This run uses the ASAP7 PDK with modified .lib files. The gates' delay, capacitance and power values were changed, so the results differ from those of the original ASAP7. The other PDK files (.lef, .gds, wire RC) are unchanged.

[src/rtl/register_file_pkg.sv]
// Shared sizing constants for the 32 x 32-bit architectural register file.
package register_file_pkg;
  localparam int DATA_WIDTH = 32;
  localparam int ADDR_WIDTH = 5;
  localparam int NUM_REGS   = 32;
  localparam int ZERO_REG   = 0;
endpackage

[src/rtl/register32.sv]
// 32-bit storage register with load enable and asynchronous active-low clear.
module register32
  import register_file_pkg::*;
(
  input  logic                    clk,
  input  logic                    reset,
  input  logic                    writeEnable,
  input  logic [0:DATA_WIDTH-1]   d,
  output logic [0:DATA_WIDTH-1]   q
);

  always_ff @(posedge clk or negedge reset) begin
    if (!reset) begin
      q <= '0;
    end else if (writeEnable) begin
      q <= d;
    end
  end

endmodule

[src/rtl/register_file.sv]
// Two-read, one-write register file; r0 is hard-wired to zero and reads are
// purely combinational from storage (no write-to-read bypass).
module register_file
  import register_file_pkg::*;
(
  input  logic                    clk,
  input  logic                    reset,
  input  logic                    writeEnable,
  input  logic [0:ADDR_WIDTH-1]   writeReg,
  input  logic [0:DATA_WIDTH-1]   writeData,
  input  logic [0:ADDR_WIDTH-1]   readRegA,
  input  logic [0:ADDR_WIDTH-1]   readRegB,
  output logic [0:DATA_WIDTH-1]   readDataA,
  output logic [0:DATA_WIDTH-1]   readDataB
);

  logic [1:NUM_REGS-1]   regWe;
  logic [0:DATA_WIDTH-1] regQ [NUM_REGS];

  // One-hot 5-to-32 decode; slot 0 has no storage, so it gets no enable.
  always_comb begin
    regWe = '0;
    for (int i = 1; i < NUM_REGS; i++) begin
      regWe[i] = writeEnable && (writeReg == ADDR_WIDTH'(i));
    end
  end

  assign regQ[ZERO_REG] = '0;

  for (genvar g = 1; g < NUM_REGS; g++) begin : gRegs
    register32 uReg (
      .clk         (clk),
      .reset       (reset),
      .writeEnable (regWe[g]),
      .d           (writeData),
      .q           (regQ[g])
    );
  end

  assign readDataA = regQ[readRegA];
  assign readDataB = regQ[readRegB];

endmodule

[config.mk]
export PLATFORM = asap7
export DESIGN_NAME = register_file
export DESIGN_NICKNAME = d
export VERILOG_FILES = /design/src/rtl/register_file_pkg.sv /design/src/rtl/register32.sv /design/src/rtl/register_file.sv
export SDC_FILE = /design/constraint.sdc
export NUM_CORES = 2
export LEC_CHECK = 0
export ABC_CLOCK_PERIOD_IN_PS = 1660
export BUFFER_PORTS_ARGS = -buffer_cell BUFx3_ASAP7_75t_R
export CAP_MARGIN = 10
export CORE_AREA = 1 1 58.5 58.7
export CORNER = WC
export DETAILED_ROUTE_END_ITERATION = 10
export DIE_AREA = 0 0 59.5 59.7
export SETUP_SLACK_MARGIN = 2.0
export SLEW_MARGIN = 10
export SYNTH_ARGS = -nofsm -noshare
export SYNTH_HDL_FRONTEND = slang
export SYNTH_HIERARCHICAL = 1
export SYNTH_MINIMUM_KEEP_SIZE = 0
export SYNTH_SLANG_ARGS = --single-unit
export WC_NLDM_LIB_FILES = /design/modified/asap7sc7p5t_AO_RVT_SS_nldm_211120.lib /design/modified/asap7sc7p5t_INVBUF_RVT_SS_nldm_220122.lib /design/modified/asap7sc7p5t_OA_RVT_SS_nldm_211120.lib /design/modified/asap7sc7p5t_SIMPLE_RVT_SS_nldm_211120.lib /design/modified/asap7sc7p5t_SEQ_RVT_SS_nldm_220123.lib
[constraint.sdc]
# times in ps, capacitances in fF
create_clock -name clk -period 1660 [get_ports clk]
set_clock_uncertainty 15 [all_clocks]
set_input_delay 498 -clock clk [delete_from_list [all_inputs] [get_ports clk]]
set_output_delay 498 -clock clk [all_outputs]
set_load 5 [all_outputs]
[asap7_excerpts/config.mk]
# From asap7/config.mk (excerpt)
# The design's config.mk overrides what is set with ?=.
export DONT_USE_CELLS          = *x1p*_ASAP7* *xp*_ASAP7*
export DONT_USE_CELLS          += SDF* ICG*
export MIN_ROUTING_LAYER       ?= M2
export MIN_CLK_ROUTING_LAYER   ?= M4
export MAX_ROUTING_LAYER       ?= M7
[asap7_excerpts/tech.lef]
# From asap7/lef/asap7_tech_1x_201209.lef (excerpt)
LAYER M1
  TYPE ROUTING ;
  DIRECTION VERTICAL ;
  PITCH 0.036 ;
  WIDTH 0.018 ;
END M1
LAYER M2
  TYPE ROUTING ;
  DIRECTION HORIZONTAL ;
  WIDTH 0.018 ;
  PITCH 0.045 0.036 ;
END M2
LAYER M3
  TYPE ROUTING ;
  DIRECTION VERTICAL ;
  PITCH 0.036 ;
  WIDTH 0.018 ;
END M3
LAYER M4
  TYPE ROUTING ;
  DIRECTION HORIZONTAL ;
  PITCH 0.048 ;
  WIDTH 0.024 ;
END M4
LAYER M5
  TYPE ROUTING ;
  DIRECTION VERTICAL ;
  PITCH 0.048 ;
  WIDTH 0.024 ;
END M5
LAYER M6
  TYPE ROUTING ;
  DIRECTION HORIZONTAL ;
  PITCH 0.064 ;
  WIDTH 0.032 ;
END M6
LAYER M7
  TYPE ROUTING ;
  DIRECTION VERTICAL ;
  PITCH 0.064 ;
  WIDTH 0.032 ;
  TYPE ROUTING ;
  DIRECTION VERTICAL ;
END M7
# From asap7/lef/asap7sc7p5t_28_R_1x_220121a.lef (excerpt)
SITE asap7sc7p5t
  CLASS CORE ;
  SIZE 0.054 BY 0.270 ;
END asap7sc7p5t
[asap7_excerpts/setRC.tcl]
# From asap7/setRC.tcl (excerpt)
# kohm/um and fF/um, for estimates until the routed wires are extracted.
set_layer_rc -layer M2 -resistance 4.62311E-02 -capacitance 1.84542E-01
set_layer_rc -layer M3 -resistance 3.63251E-02 -capacitance 1.53955E-01
set_layer_rc -layer M4 -resistance 2.03083E-02 -capacitance 1.89434E-01
set_layer_rc -layer M5 -resistance 1.93005E-02 -capacitance 1.71593E-01
set_layer_rc -layer M6 -resistance 1.18619E-02 -capacitance 1.76146E-01
set_layer_rc -layer M7 -resistance 1.25311E-02 -capacitance 1.47030E-01
set_wire_rc -signal -resistance 3.23151E-02 -capacitance 1.73323E-01
set_wire_rc -clock -resistance 5.13971E-02 -capacitance 1.44549E-01
[asap7_excerpts/modified/cells.lib]
/* modified .lib: these are not the original PDK's values */
/* Excerpt of the modified library that the flow read. It holds, for a selection of cell families,
   the type with the most instances after synthesis. Some cells of the worst setup path after
   synthesis are included. Some of that path's arcs have their delay table, with only the index
   points near the path's slews and loads. Where several tables fit an arc's edges, the slowest sets
   its delay; tables that set no delay on this path are left out. Further tables are examples, with
   their first few index points only. All files have the units and conditions of the first.
   Everything else is left out. */
/* /design/modified/asap7sc7p5t_AO_RVT_SS_nldm_211120.lib (modified) */
library (asap7sc7p5t_AO_RVT_SS_nldm_211120) {
  delay_model : table_lookup;
  capacitive_load_unit (1,ff);
  leakage_power_unit : "1pW";
  time_unit : "1ps";
  voltage_unit : "1V";
  nom_voltage : 0.63;
  lu_table_template (delay_template_7x7_x1) {
    variable_1 : input_net_transition;
    variable_2 : total_output_net_capacitance;
  }
  power_lut_template (power_template_7x7_x1) {
    variable_1 : input_transition_time;
    variable_2 : total_output_net_capacitance;
  }
  cell (AO21x1_ASAP7_75t_R) {
    area : 0.08748;
    leakage_power () {
      value : 1675.35;
    }
    pin (Y) {
      direction : output;
      function : "(A1 * A2) + (B)";
      max_capacitance : 46.08;
      internal_power () {
        related_pin : "B";
        when : "(!A1 * !A2)";
        rise_power (power_template_7x7_x1) {
          index_1 ("5, 10");
          index_2 ("0.72, 1.44");
          values ( \
            "0.104035, 0.107448", \
            "0.101021, 0.104566" \
          );
        }
      }
    }
    pin (A1) {
      direction : input;
      capacitance : 0.504216;
    }
    pin (A2) {
      direction : input;
      capacitance : 0.517687;
    }
    pin (B) {
      direction : input;
      capacitance : 0.518558;
    }
  }
  cell (AO31x2_ASAP7_75t_R) {
    area : 0.23328;
    pin (Y) {
      direction : output;
      function : "(A1 * A2 * A3) + (B)";
      max_capacitance : 92.16;
      timing () {
        related_pin : "B";
        timing_sense : positive_unate;
        timing_type : combinational;
        when : "(A1 * A2 * !A3)";
        cell_rise (delay_template_7x7_x1) {
          index_1 ("40, 80, 160");
          index_2 ("2.88, 5.76");
          values ( \
            "64.4814, 77.6296", \
            "80.4194, 93.8642", \
            "104.772, 118.698" \
          );
        }
      }
    }
    pin (A1) {
      direction : input;
      capacitance : 1.00435;
    }
    pin (A2) {
      direction : input;
      capacitance : 0.933167;
    }
    pin (A3) {
      direction : input;
      capacitance : 0.924024;
    }
    pin (B) {
      direction : input;
      capacitance : 0.842036;
    }
  }
  cell (AOI221x1_ASAP7_75t_R) {
    area : 0.20412;
    pin (Y) {
      direction : output;
      function : "(!A1 * !B1 * !C) + (!A1 * !B2 * !C) + (!A2 * !B1 * !C) + (!A2 * !B2 * !C)";
      max_capacitance : 46.08;
      timing () {
        related_pin : "A1";
        timing_sense : negative_unate;
        timing_type : combinational;
        when : "(A2 * B1 * !B2 * !C)";
        cell_rise (delay_template_7x7_x1) {
          index_1 ("20, 40");
          index_2 ("0.72, 1.44, 2.88");
          values ( \
            "30.8786, 39.6926, 57.0505", \
            "35.3318, 44.5928, 61.911" \
          );
        }
      }
    }
    pin (A1) {
      direction : input;
      capacitance : 0.804465;
    }
    pin (A2) {
      direction : input;
      capacitance : 0.760213;
    }
    pin (B1) {
      direction : input;
      capacitance : 0.805691;
    }
    pin (B2) {
      direction : input;
      capacitance : 0.766588;
    }
    pin (C) {
      direction : input;
      capacitance : 0.800289;
    }
  }
}
/* /design/modified/asap7sc7p5t_INVBUF_RVT_SS_nldm_220122.lib (modified) */
library (asap7sc7p5t_INVBUF_RVT_SS_nldm_211120) {
  lu_table_template (delay_template_7x7_x1) {
    variable_1 : input_net_transition;
    variable_2 : total_output_net_capacitance;
  }
  cell (BUFx2_ASAP7_75t_R) {
    area : 0.0729;
    leakage_power () {
      value : 1244.69;
    }
    pin (Y) {
      direction : output;
      function : "A";
      max_capacitance : 92.16;
    }
    pin (A) {
      direction : input;
      capacitance : 0.430525;
    }
  }
  cell (BUFx3_ASAP7_75t_R) {
    area : 0.08748;
    pin (Y) {
      direction : output;
      function : "A";
      max_capacitance : 92.16;
      timing () {
        related_pin : "A";
        timing_sense : positive_unate;
        timing_type : combinational;
        cell_fall (delay_template_7x7_x1) {
          index_1 ("5, 10, 20");
          index_2 ("1.44, 2.88, 5.76");
          values ( \
            "29.7832, 33.8257, 40.6219", \
            "31.7184, 35.7822, 42.5506", \
            "36.1037, 40.1716, 46.9565" \
          );
        }
      }
    }
    pin (A) {
      direction : input;
      capacitance : 0.499551;
    }
  }
  cell (INVx1_ASAP7_75t_R) {
    area : 0.04374;
    leakage_power () {
      value : 459.653;
    }
    pin (Y) {
      direction : output;
      function : "!A";
      max_capacitance : 46.08;
      timing () {
        related_pin : "A";
        timing_sense : negative_unate;
        timing_type : combinational;
        cell_rise (delay_template_7x7_x1) {
          index_1 ("5, 10, 20");
          index_2 ("0.72, 1.44");
          values ( \
            "11.5258, 16.963", \
            "13.5784, 19.0531", \
            "17.6436, 23.2334" \
          );
        }
      }
    }
    pin (A) {
      direction : input;
      capacitance : 0.491951;
    }
  }
}
/* /design/modified/asap7sc7p5t_OA_RVT_SS_nldm_211120.lib (modified) */
library (asap7sc7p5t_OA_RVT_SS_nldm_211120) {
  lu_table_template (delay_template_7x7_x1) {
    variable_1 : input_net_transition;
    variable_2 : total_output_net_capacitance;
  }
  cell (OA211x2_ASAP7_75t_R) {
    area : 0.11664;
    leakage_power () {
      value : 1593.75;
    }
    pin (Y) {
      direction : output;
      function : "(A1 * B * C) + (A2 * B * C)";
      max_capacitance : 92.16;
      timing () {
        related_pin : "A1";
        timing_sense : positive_unate;
        timing_type : combinational;
        cell_rise (delay_template_7x7_x1) {
          index_1 ("5, 10");
          index_2 ("1.44, 2.88, 5.76");
          values ( \
            "53.7241, 62.9889, 78.4975", \
            "55.6944, 64.9365, 80.4637" \
          );
        }
      }
    }
    pin (A1) {
      direction : input;
      capacitance : 0.339388;
    }
    pin (A2) {
      direction : input;
      capacitance : 0.361052;
    }
    pin (B) {
      direction : input;
      capacitance : 0.273706;
    }
    pin (C) {
      direction : input;
      capacitance : 0.281367;
    }
  }
}
/* /design/modified/asap7sc7p5t_SIMPLE_RVT_SS_nldm_211120.lib (modified) */
library (asap7sc7p5t_SIMPLE_RVT_SS_nldm_211120) {
  lu_table_template (delay_template_7x7_x1) {
    variable_1 : input_net_transition;
    variable_2 : total_output_net_capacitance;
  }
  power_lut_template (power_template_7x7_x1) {
    variable_1 : input_transition_time;
    variable_2 : total_output_net_capacitance;
  }
  cell (AND2x2_ASAP7_75t_R) {
    area : 0.08748;
    leakage_power () {
      value : 1603.51;
    }
    pin (Y) {
      direction : output;
      function : "(A * B)";
      max_capacitance : 92.16;
      timing () {
        related_pin : "A";
        timing_sense : positive_unate;
        timing_type : combinational;
        cell_rise (delay_template_7x7_x1) {
          index_1 ("5, 10");
          index_2 ("1.44, 2.88");
          values ( \
            "25.7818, 30.9513", \
            "27.081, 32.2479" \
          );
        }
      }
    }
    pin (A) {
      direction : input;
      capacitance : 0.344572;
    }
    pin (B) {
      direction : input;
      capacitance : 0.377599;
    }
  }
  cell (NAND2x1_ASAP7_75t_R) {
    area : 0.08748;
    leakage_power () {
      value : 1438.06;
    }
    pin (Y) {
      direction : output;
      function : "(!A) + (!B)";
      max_capacitance : 46.08;
      timing () {
        related_pin : "A";
        timing_sense : negative_unate;
        timing_type : combinational;
        cell_rise (delay_template_7x7_x1) {
          index_1 ("5, 10");
          index_2 ("0.72, 1.44");
          values ( \
            "15.2472, 20.0818", \
            "16.9219, 21.7981" \
          );
        }
      }
    }
    pin (A) {
      direction : input;
      capacitance : 0.619682;
    }
    pin (B) {
      direction : input;
      capacitance : 0.619377;
    }
  }
  cell (NOR2x1_ASAP7_75t_R) {
    area : 0.08748;
    leakage_power () {
      value : 1663.61;
    }
    pin (Y) {
      direction : output;
      function : "(!A * !B)";
      max_capacitance : 46.08;
      timing () {
        related_pin : "A";
        timing_sense : negative_unate;
        timing_type : combinational;
        cell_rise (delay_template_7x7_x1) {
          index_1 ("5, 10, 20");
          index_2 ("0.72, 1.44");
          values ( \
            "12.6897, 16.9213", \
            "14.1749, 18.4379", \
            "16.746, 21.0408" \
          );
        }
      }
      internal_power () {
        related_pin : "B";
        rise_power (power_template_7x7_x1) {
          index_1 ("5, 10");
          index_2 ("0.72, 1.44, 2.88");
          values ( \
            "0.207713, 0.210736, 0.212396", \
            "0.202144, 0.20577, 0.208803" \
          );
        }
      }
    }
    pin (A) {
      direction : input;
      capacitance : 0.836782;
    }
    pin (B) {
      direction : input;
      capacitance : 0.850532;
    }
  }
  cell (OR3x1_ASAP7_75t_R) {
    area : 0.08748;
    leakage_power () {
      value : 865.253;
    }
    pin (Y) {
      direction : output;
      function : "(A) + (B) + (C)";
      max_capacitance : 46.08;
      timing () {
        related_pin : "A";
        timing_sense : positive_unate;
        timing_type : combinational;
        cell_fall (delay_template_7x7_x1) {
          index_1 ("20, 40");
          index_2 ("0.72, 1.44");
          values ( \
            "49.2784, 55.5769", \
            "55.5983, 61.8577" \
          );
        }
      }
    }
    pin (A) {
      direction : input;
      capacitance : 0.499753;
    }
    pin (B) {
      direction : input;
      capacitance : 0.464922;
    }
    pin (C) {
      direction : input;
      capacitance : 0.465396;
    }
  }
  cell (TIEHIx1_ASAP7_75t_R) {
    area : 0.04374;
    leakage_power () {
      value : 1.12852;
    }
    pin (H) {
      direction : output;
      function : "1";
    }
  }
}
/* /design/modified/asap7sc7p5t_SEQ_RVT_SS_nldm_220123.lib (modified) */
library (asap7sc7p5t_SEQ_RVT_SS_nldm_220123) {
  lu_table_template (delay_template_7x7) {
    variable_1 : input_net_transition;
    variable_2 : total_output_net_capacitance;
  }
  power_lut_template (passive_power_template_7x1) {
    variable_1 : input_transition_time;
  }
  cell (DFFASRHQNx1_ASAP7_75t_R) {
    area : 0.37908;
    leakage_power () {
      value : 4885.36;
    }
    pin (QN) {
      direction : output;
      function : "IQN";
      max_capacitance : 46.08;
      timing () {
        related_pin : "CLK";
        timing_sense : non_unate;
        timing_type : rising_edge;
        cell_rise (delay_template_7x7) {
          index_1 ("5, 10");
          index_2 ("0.72, 1.44");
          values ( \
            "113.871, 126.148", \
            "116.652, 128.952" \
          );
        }
      }
    }
    pin (CLK) {
      direction : input;
      capacitance : 0.316807;
      internal_power () {
        when : "(!D * !RESETN * !SETN * !QN)";
        rise_power (passive_power_template_7x1) {
          index_1 ("5, 10, 20");
          values ( \
            "0.216513, 0.21491, 0.21237" \
          );
        }
      }
    }
    pin (D) {
      direction : input;
      capacitance : 0.385302;
    }
    pin (RESETN) {
      direction : input;
      capacitance : 0.513938;
    }
    pin (SETN) {
      direction : input;
      capacitance : 0.749279;
    }
    ff (IQN,IQNN) {
      clear : "!SETN";
      clocked_on : "CLK";
      next_state : "!D";
      preset : "!RESETN";
    }
  }
}
The following results are with the modified .lib, not the original.
# Word-level counts from Yosys, hierarchy flattened

Cells that the tools add are included.

Bits in registers: 992
Output and inout port bits: 64
Word-level logic and storage cells: 103

Order comparisons: 2
Eq/ne operators: 31
Mux-type cells: 6
Bitwise gates (word level): 2
Reductions and logical operators: 31

Operators by type and width:

| cell                                                      | count |
|---|---|
| binary-select mux 32 bit (select 5 bit)                   | 2 |
| 2-to-1 mux 32 bit                                         | 4 |
| equality test 5 bit (second input constant)               | 16 |
| equality test 5 x 4 -> 1 bit (second input constant)      | 8 |
| logical AND 1 bit                                         | 31 |
| equality test 5 x 3 -> 1 bit (second input constant)      | 4 |
| greater-or-equal comparator 6 bit (second input constant) | 2 |
| inverter 5 -> 6 bit                                       | 2 |
| equality test 5 x 2 -> 1 bit (second input constant)      | 2 |
| equality test 5 x 1 -> 1 bit (second input constant)      | 1 |

# Logic depth before layout (Yosys ltp)

Depth in word-level cells: 4
Mapped depth: 9
Gate-level depth less buffers: 6

# Modules after synthesis

The synthesis kept the hierarchy.

Modules (own cells, without submodules):

| module        | instances | cells each | area each (um^2) | sequential area each (um^2) |
|---|---|---|---|---|
| register32    | 31        | 136        | 20.981           | 12.131 |
| register_file | 1         | 3360       | 337.892          | 0.000 |

# Worst setup path after synthesis

Ideal clock, no wire load.

Kind: input -> output
Start: in readRegA[3] in the netlist's numbering
End: out readDataA[1] in the netlist's numbering
Arrival: 861.6 ps
Data required time: 1147.0 ps
Slack: 285.4 ps
Stages on the path: 7
Path through: BUFx3 > BUFx2 > BUFx2 > BUFx2 > OR3x1 > AOI221x1 > AO31x2

Word-level cells in the longest chain between the ends: 4

Ends and longest elaborated chain:

| item                                                  | line                | source |
|---|---|---|
| start: declaration                                    | register_file.sv:11 | `input logic [0:ADDR_WIDTH-1] readRegA,` |
| inverter 5 -> 6 bit (not written as such)             | register_file.sv:40 | `assign readDataA = regQ[readRegA];` |
| binary-select mux 32 bit (select 5 bit)               | register_file.sv:40 |  |
| 2-to-1 mux 32 bit (not written as such) (2 in series) | register_file.sv:40 |  |
| end: declaration                                      | register_file.sv:13 | `output logic [0:DATA_WIDTH-1] readDataA,` |

No other way between the ends. The select of a mux whose other input is x is not followed.

# Final worst setup path

Start: in readRegA[4] in the netlist's numbering
End: out readDataA[13] in the netlist's numbering

Same word-level chain as after synthesis.

# Use of the excerpt's cells after synthesis

Cells by type:

| library cell     | count | area (um^2) |
|---|---|---|
| INVx1            | 1128  | 49.339 |
| NOR2x1           | 997   | 87.218 |
| DFFASRHQNx1      | 992   | 376.047 |
| AO21x1           | 956   | 83.631 |
| AND2x2           | 722   | 63.161 |
| BUFx2            | 335   | 24.422 |
| OA211x2          | 256   | 29.860 |
| NAND2x1          | 256   | 22.395 |
| AOI221x1         | 192   | 39.191 |
| OR3x1            | 128   | 11.197 |
| BUFx3            | 67    | 5.861 |
| AO31x2           | 64    | 14.930 |
| TIEHIx1          | 31    | 1.356 |
| other types (15) | 1452  | 179.684 |
| all cells        | 7576  | 988.291 |

# Cell delays on the worst setup path before layout

Ideal clock, no wire load.

Kind: input -> output
Input arrival: 498.0 ps

Arc by arc:

| library cell | arc     | edges        | input transition (ps) | load (fF) | arc delay (ps) | output arrival (ps) |
|---|---|---|---|---|---|---|
| BUFx3        | A to Y  | fall to fall | 0.0                   | 2.89      | 31.9           | 529.9 |
| BUFx2        | A to Y  | fall to fall | 20.8                  | 4.25      | 50.0           | 579.9 |
| BUFx2        | A to Y  | fall to fall | 34.0                  | 4.30      | 55.7           | 635.6 |
| BUFx2        | A to Y  | fall to fall | 34.6                  | 4.99      | 58.2           | 693.8 |
| OR3x1        | A to Y  | fall to fall | 38.5                  | 0.80      | 55.8           | 749.6 |
| AOI221x1     | A1 to Y | fall to rise | 22.6                  | 0.84      | 33.0           | 782.6 |
| AO31x2       | B to Y  | rise to rise | 52.0                  | 5.00      | 79.0           | 861.6 |

Arrival: 861.6 ps
Data required time: 1147.0 ps
Slack: 285.4 ps

The following results are with the modified .lib, not the original.
==> results.py <==
metrics = {
    "setup_path": {
        "critPathLaunch": "readRegA[4]",
        "path_class": "in -> out",
        "cpMaxStageDelayCell": "AND2x2",
        "start_kind": "primary input",
        "worstPathRequired_ps": 1147,
        "end_kind": "output port",
        "worstRegToRegCells": 2,
        "r2r_setup_slack_ps": 1383,
        "slowest_delay_ps": 157,
        "cp_cell_sequence": "BUFx12 > INVx6 > AND2x2 > AO22x1 > AO21x1 > AO31x2 > BUFx3",
        "r2r-end": "gRegs[6].uReg/q[14]",
        "worst_ep_arrival_time_ps": 1107,
        "worstSetupEndpoint": "readDataA[13]",
        "r2r_start": "gRegs[6].uReg/q[14]",
        "cp_max_fo": 32,
    },
    "power_and_ir_drop": {
        "pwr-share-seq_pct": 37.1,
        "p_sw_share_pct": 26.0,
        "power_leakage_nw": 8930,
        "p_clk_share_pct": 28.1,
        "vdd_drop_max_mv": 1.19,
        "powerDensity_nw_per_um2": 2070,
        "p_sw_mw": 0.562,
        "p_comb_share_pct": 34.7,
        "p_int_mw": 1.59,
    },
    "routing": {
        "m3_length_mm": 14.4,
        "drt_pass1_iterations": 6,
        "finalWirelength_mm": 29.3,
        "wl_m2_mm": 10.7,
        "routed_via_density": 8.26,
        "vias": 74300,
        "ant_nets": 0,
        "wl_m4_mm": 3.46,
        "first_iter_violations": 2050,
        "drc": 0,
        "detail_route.wl_per_cell_um": 3.26,
    },
    "final_layout": {
        "largest_reg_flops": 992,
        "reg_top3": "gRegs.uReg/q x992",
        "final_cell_mix": "1124 x INVx1, 997 x NOR2x1, 992 x DFFASRHQNx1, 992 x TIEHIx1, 956 x AO21x1",
        "top_register": "gRegs.uReg/q",
        "syn2layout_area_growth_pct": 5.39,
        "n_antenna_cell": 0,
        "stdcell_count": 8996,
        "final_layout_size_suffix_gt1_share_pct": 29.9,
        "nNetsFinal": 8356,
        "layout_commonest_cell": "INVx1",
    },
    "status": {
        "status": "finished clean",
    },
    "logic_synthesis": {
        "async_flop_share_pct": 100,
        "syn_area_per_cell_um2": 0.130,
        "yosysSeqAreaShare_pct": 38.1,
        "synth_flop_cell": "DFFASRHQNx1",
        "syn_inst": 7576,
        "synth-seq-cells": 992,
        "syn_area_um2": 988,
        "netlist.area_leader.share_pct": 38.1,
        "synth_cell_types": 28,
        "ys_top_cells_by_area": "DFFASRHQNx1 38%, AO21x2 9.0%, NOR2x1 8.8%",
        "yosysWarnings": 63,
        "yosys.area.top_type": "DFFASRHQNx1",
    },
    "clock_network": {
        "cts_buffer_depth": 3,
        "path_clk_slew_ps": 24,
        "clkLatencyLatePin_ps": 162,
        "htreeDepth": 2,
        "cts_tree": "built",
        "postCtsSetupBuffers": 0,
        "cts_resized": 0,
        "clockRootBuffer": "BUFx16f",
        "holdBufCountCts": 0,
        "clock-sinks": 992,
        "numCtsBuffers": 61,
    },
    "global_routing": {
        "grt_pass1_vias": 64200,
        "grt_overflow": 0,
        "grt_pass1_wl_mm": 41.4,
        "track_usage_pct": 9.51,
        "grt_max_degree": 93,
    },
    "timing": {
        "hold_violations": 0,
        "fin_crit_ps": 1620,
        "tightest_slew_ps": 286,
        "setup_viol": 0,
        "setup-tns-final_ps": 0,
        "slew_headroom_pct": 10.7,
        "rsz0062_at_grt": "no",
        "fmax_mhz": 617,
        "min_period_over_period_pct": 97.6,
        "slew_viol_final": 0,
    },
    "worst_hold_path": {
        "hp-class": "reg -> reg",
    },
    "floorplanning": {
        "start_util_pct": 29.9,
        "rows": 213,
        "die_y_um": 59.7,
        "fp.dieW_um": 59.5,
        "io_pins": 114,
        "dieArea_um2": 3550,
        "core_um2": 3300,
    },
    "place": {
        "dp_hpwl_mm": 18.6,
        "place.gp.congestion": 0.588,
        "io_buffers": 113,
        "placedCellCount": 8884,
    },
    "flow_run": {
        "drv_cap": 0,
    },
}
-- worst max-delay path, delay by kind of cell --
family	cells	cell delay [ps]
buffers and inverters	3	182
AND/OR/NAND/NOR	1	157
AO/OA/AOI/OAI	3	219
-- worst min path at each step --
stage | from | endpoint | cells after the start
2_1_floorplan | gRegs[12].uReg/q[0] | gRegs[12].uReg/q[0] | 2
3_3_place_gp | gRegs[2].uReg/q[30] | gRegs[2].uReg/q[30] | 2
3_5_place_dp | gRegs[1].uReg/q[30] | gRegs[1].uReg/q[30] | 2
4_1_cts | gRegs[30].uReg/q[31] | gRegs[30].uReg/q[31] | 2
5_1_grt | gRegs[26].uReg/q[0] | gRegs[26].uReg/q[0] | 2
6_report | gRegs[24].uReg/q[2] | gRegs[24].uReg/q[2] | 2
-- layer usage --
layer	vias up	global-route usage [%]	part of all wire [%]
M1	25200	-	-
M2	42900	22.5	36
M3	5743	19.9	49
M4	413	2.10	12
M5	16	1.67	2.5
M6	0	0.155	0.18
M7	-	0	0
-- power by group through the flow --
stage / sequential, mW / clock [mW] / combinational, mW
floorplan: 0.797 / 0 / 0.652
detailed placement: 0.810 / 0 / 0.739
finish: 0.801 / 0.607 / 0.750
CTS: 0.801 / 0.610 / 0.742
global route: 0.809 / 0.629 / 0.781
global placement: 0.809 / 0 / 0.732
-- Yosys cell counts (67+ instances only) --
master       instances
INVx1             1128
BUFx3               67
AO221x1            128
NAND2x1            256
AO21x1             956
BUFx12f            142
AOI221x1           192
OR3x1              128
DFFASRHQNx1        992
NOR2x1             997
OA211x2            256
AO21x2             868
AND2x2             722
BUFx2              335
-- through the flow --
stage               setup slack [ps]  hold WS (ps)  utilization [%]  total power [mW]  area [µm²]
detailed placement              67.6           135             30.5              1.55        1010
global route                    42.9           139             31.5              2.22        1040
global placement                63.8           136             30.5              1.54        1010
floorplan                        285           129                -              1.45        1030
CTS                             67.1           137             31.5              2.15        1040
finish                          40.1           136             31.5              2.16        1040
-- area by class of cell --
type,instances,area [µm²]
Tap cell,641,18.7
Sequential cell,992,376
Multi-Input combinational cell,4787,482
Tie cell,992,43.4
Clock inverter,14,1.60
Timing Repair Buffer,338,36.7
Fill cell,14800,2260
Inverter,1134,50.2
Clock buffer,98,32.8
-- kinds of logic (layout without fill, tap and decap cells) --
family / after synthesis / in the layout / synth area share [%]
compound gates: 2592 / 2592 / 29.3
buf+inv: 1766 / 1584 / 13.0
flops: 992 / 992 / 38.1
other cells: 31 / 992 / 0.137
simple gates: 2195 / 2195 / 19.5
No activity file was read; power rests on OpenSTA's default activity.
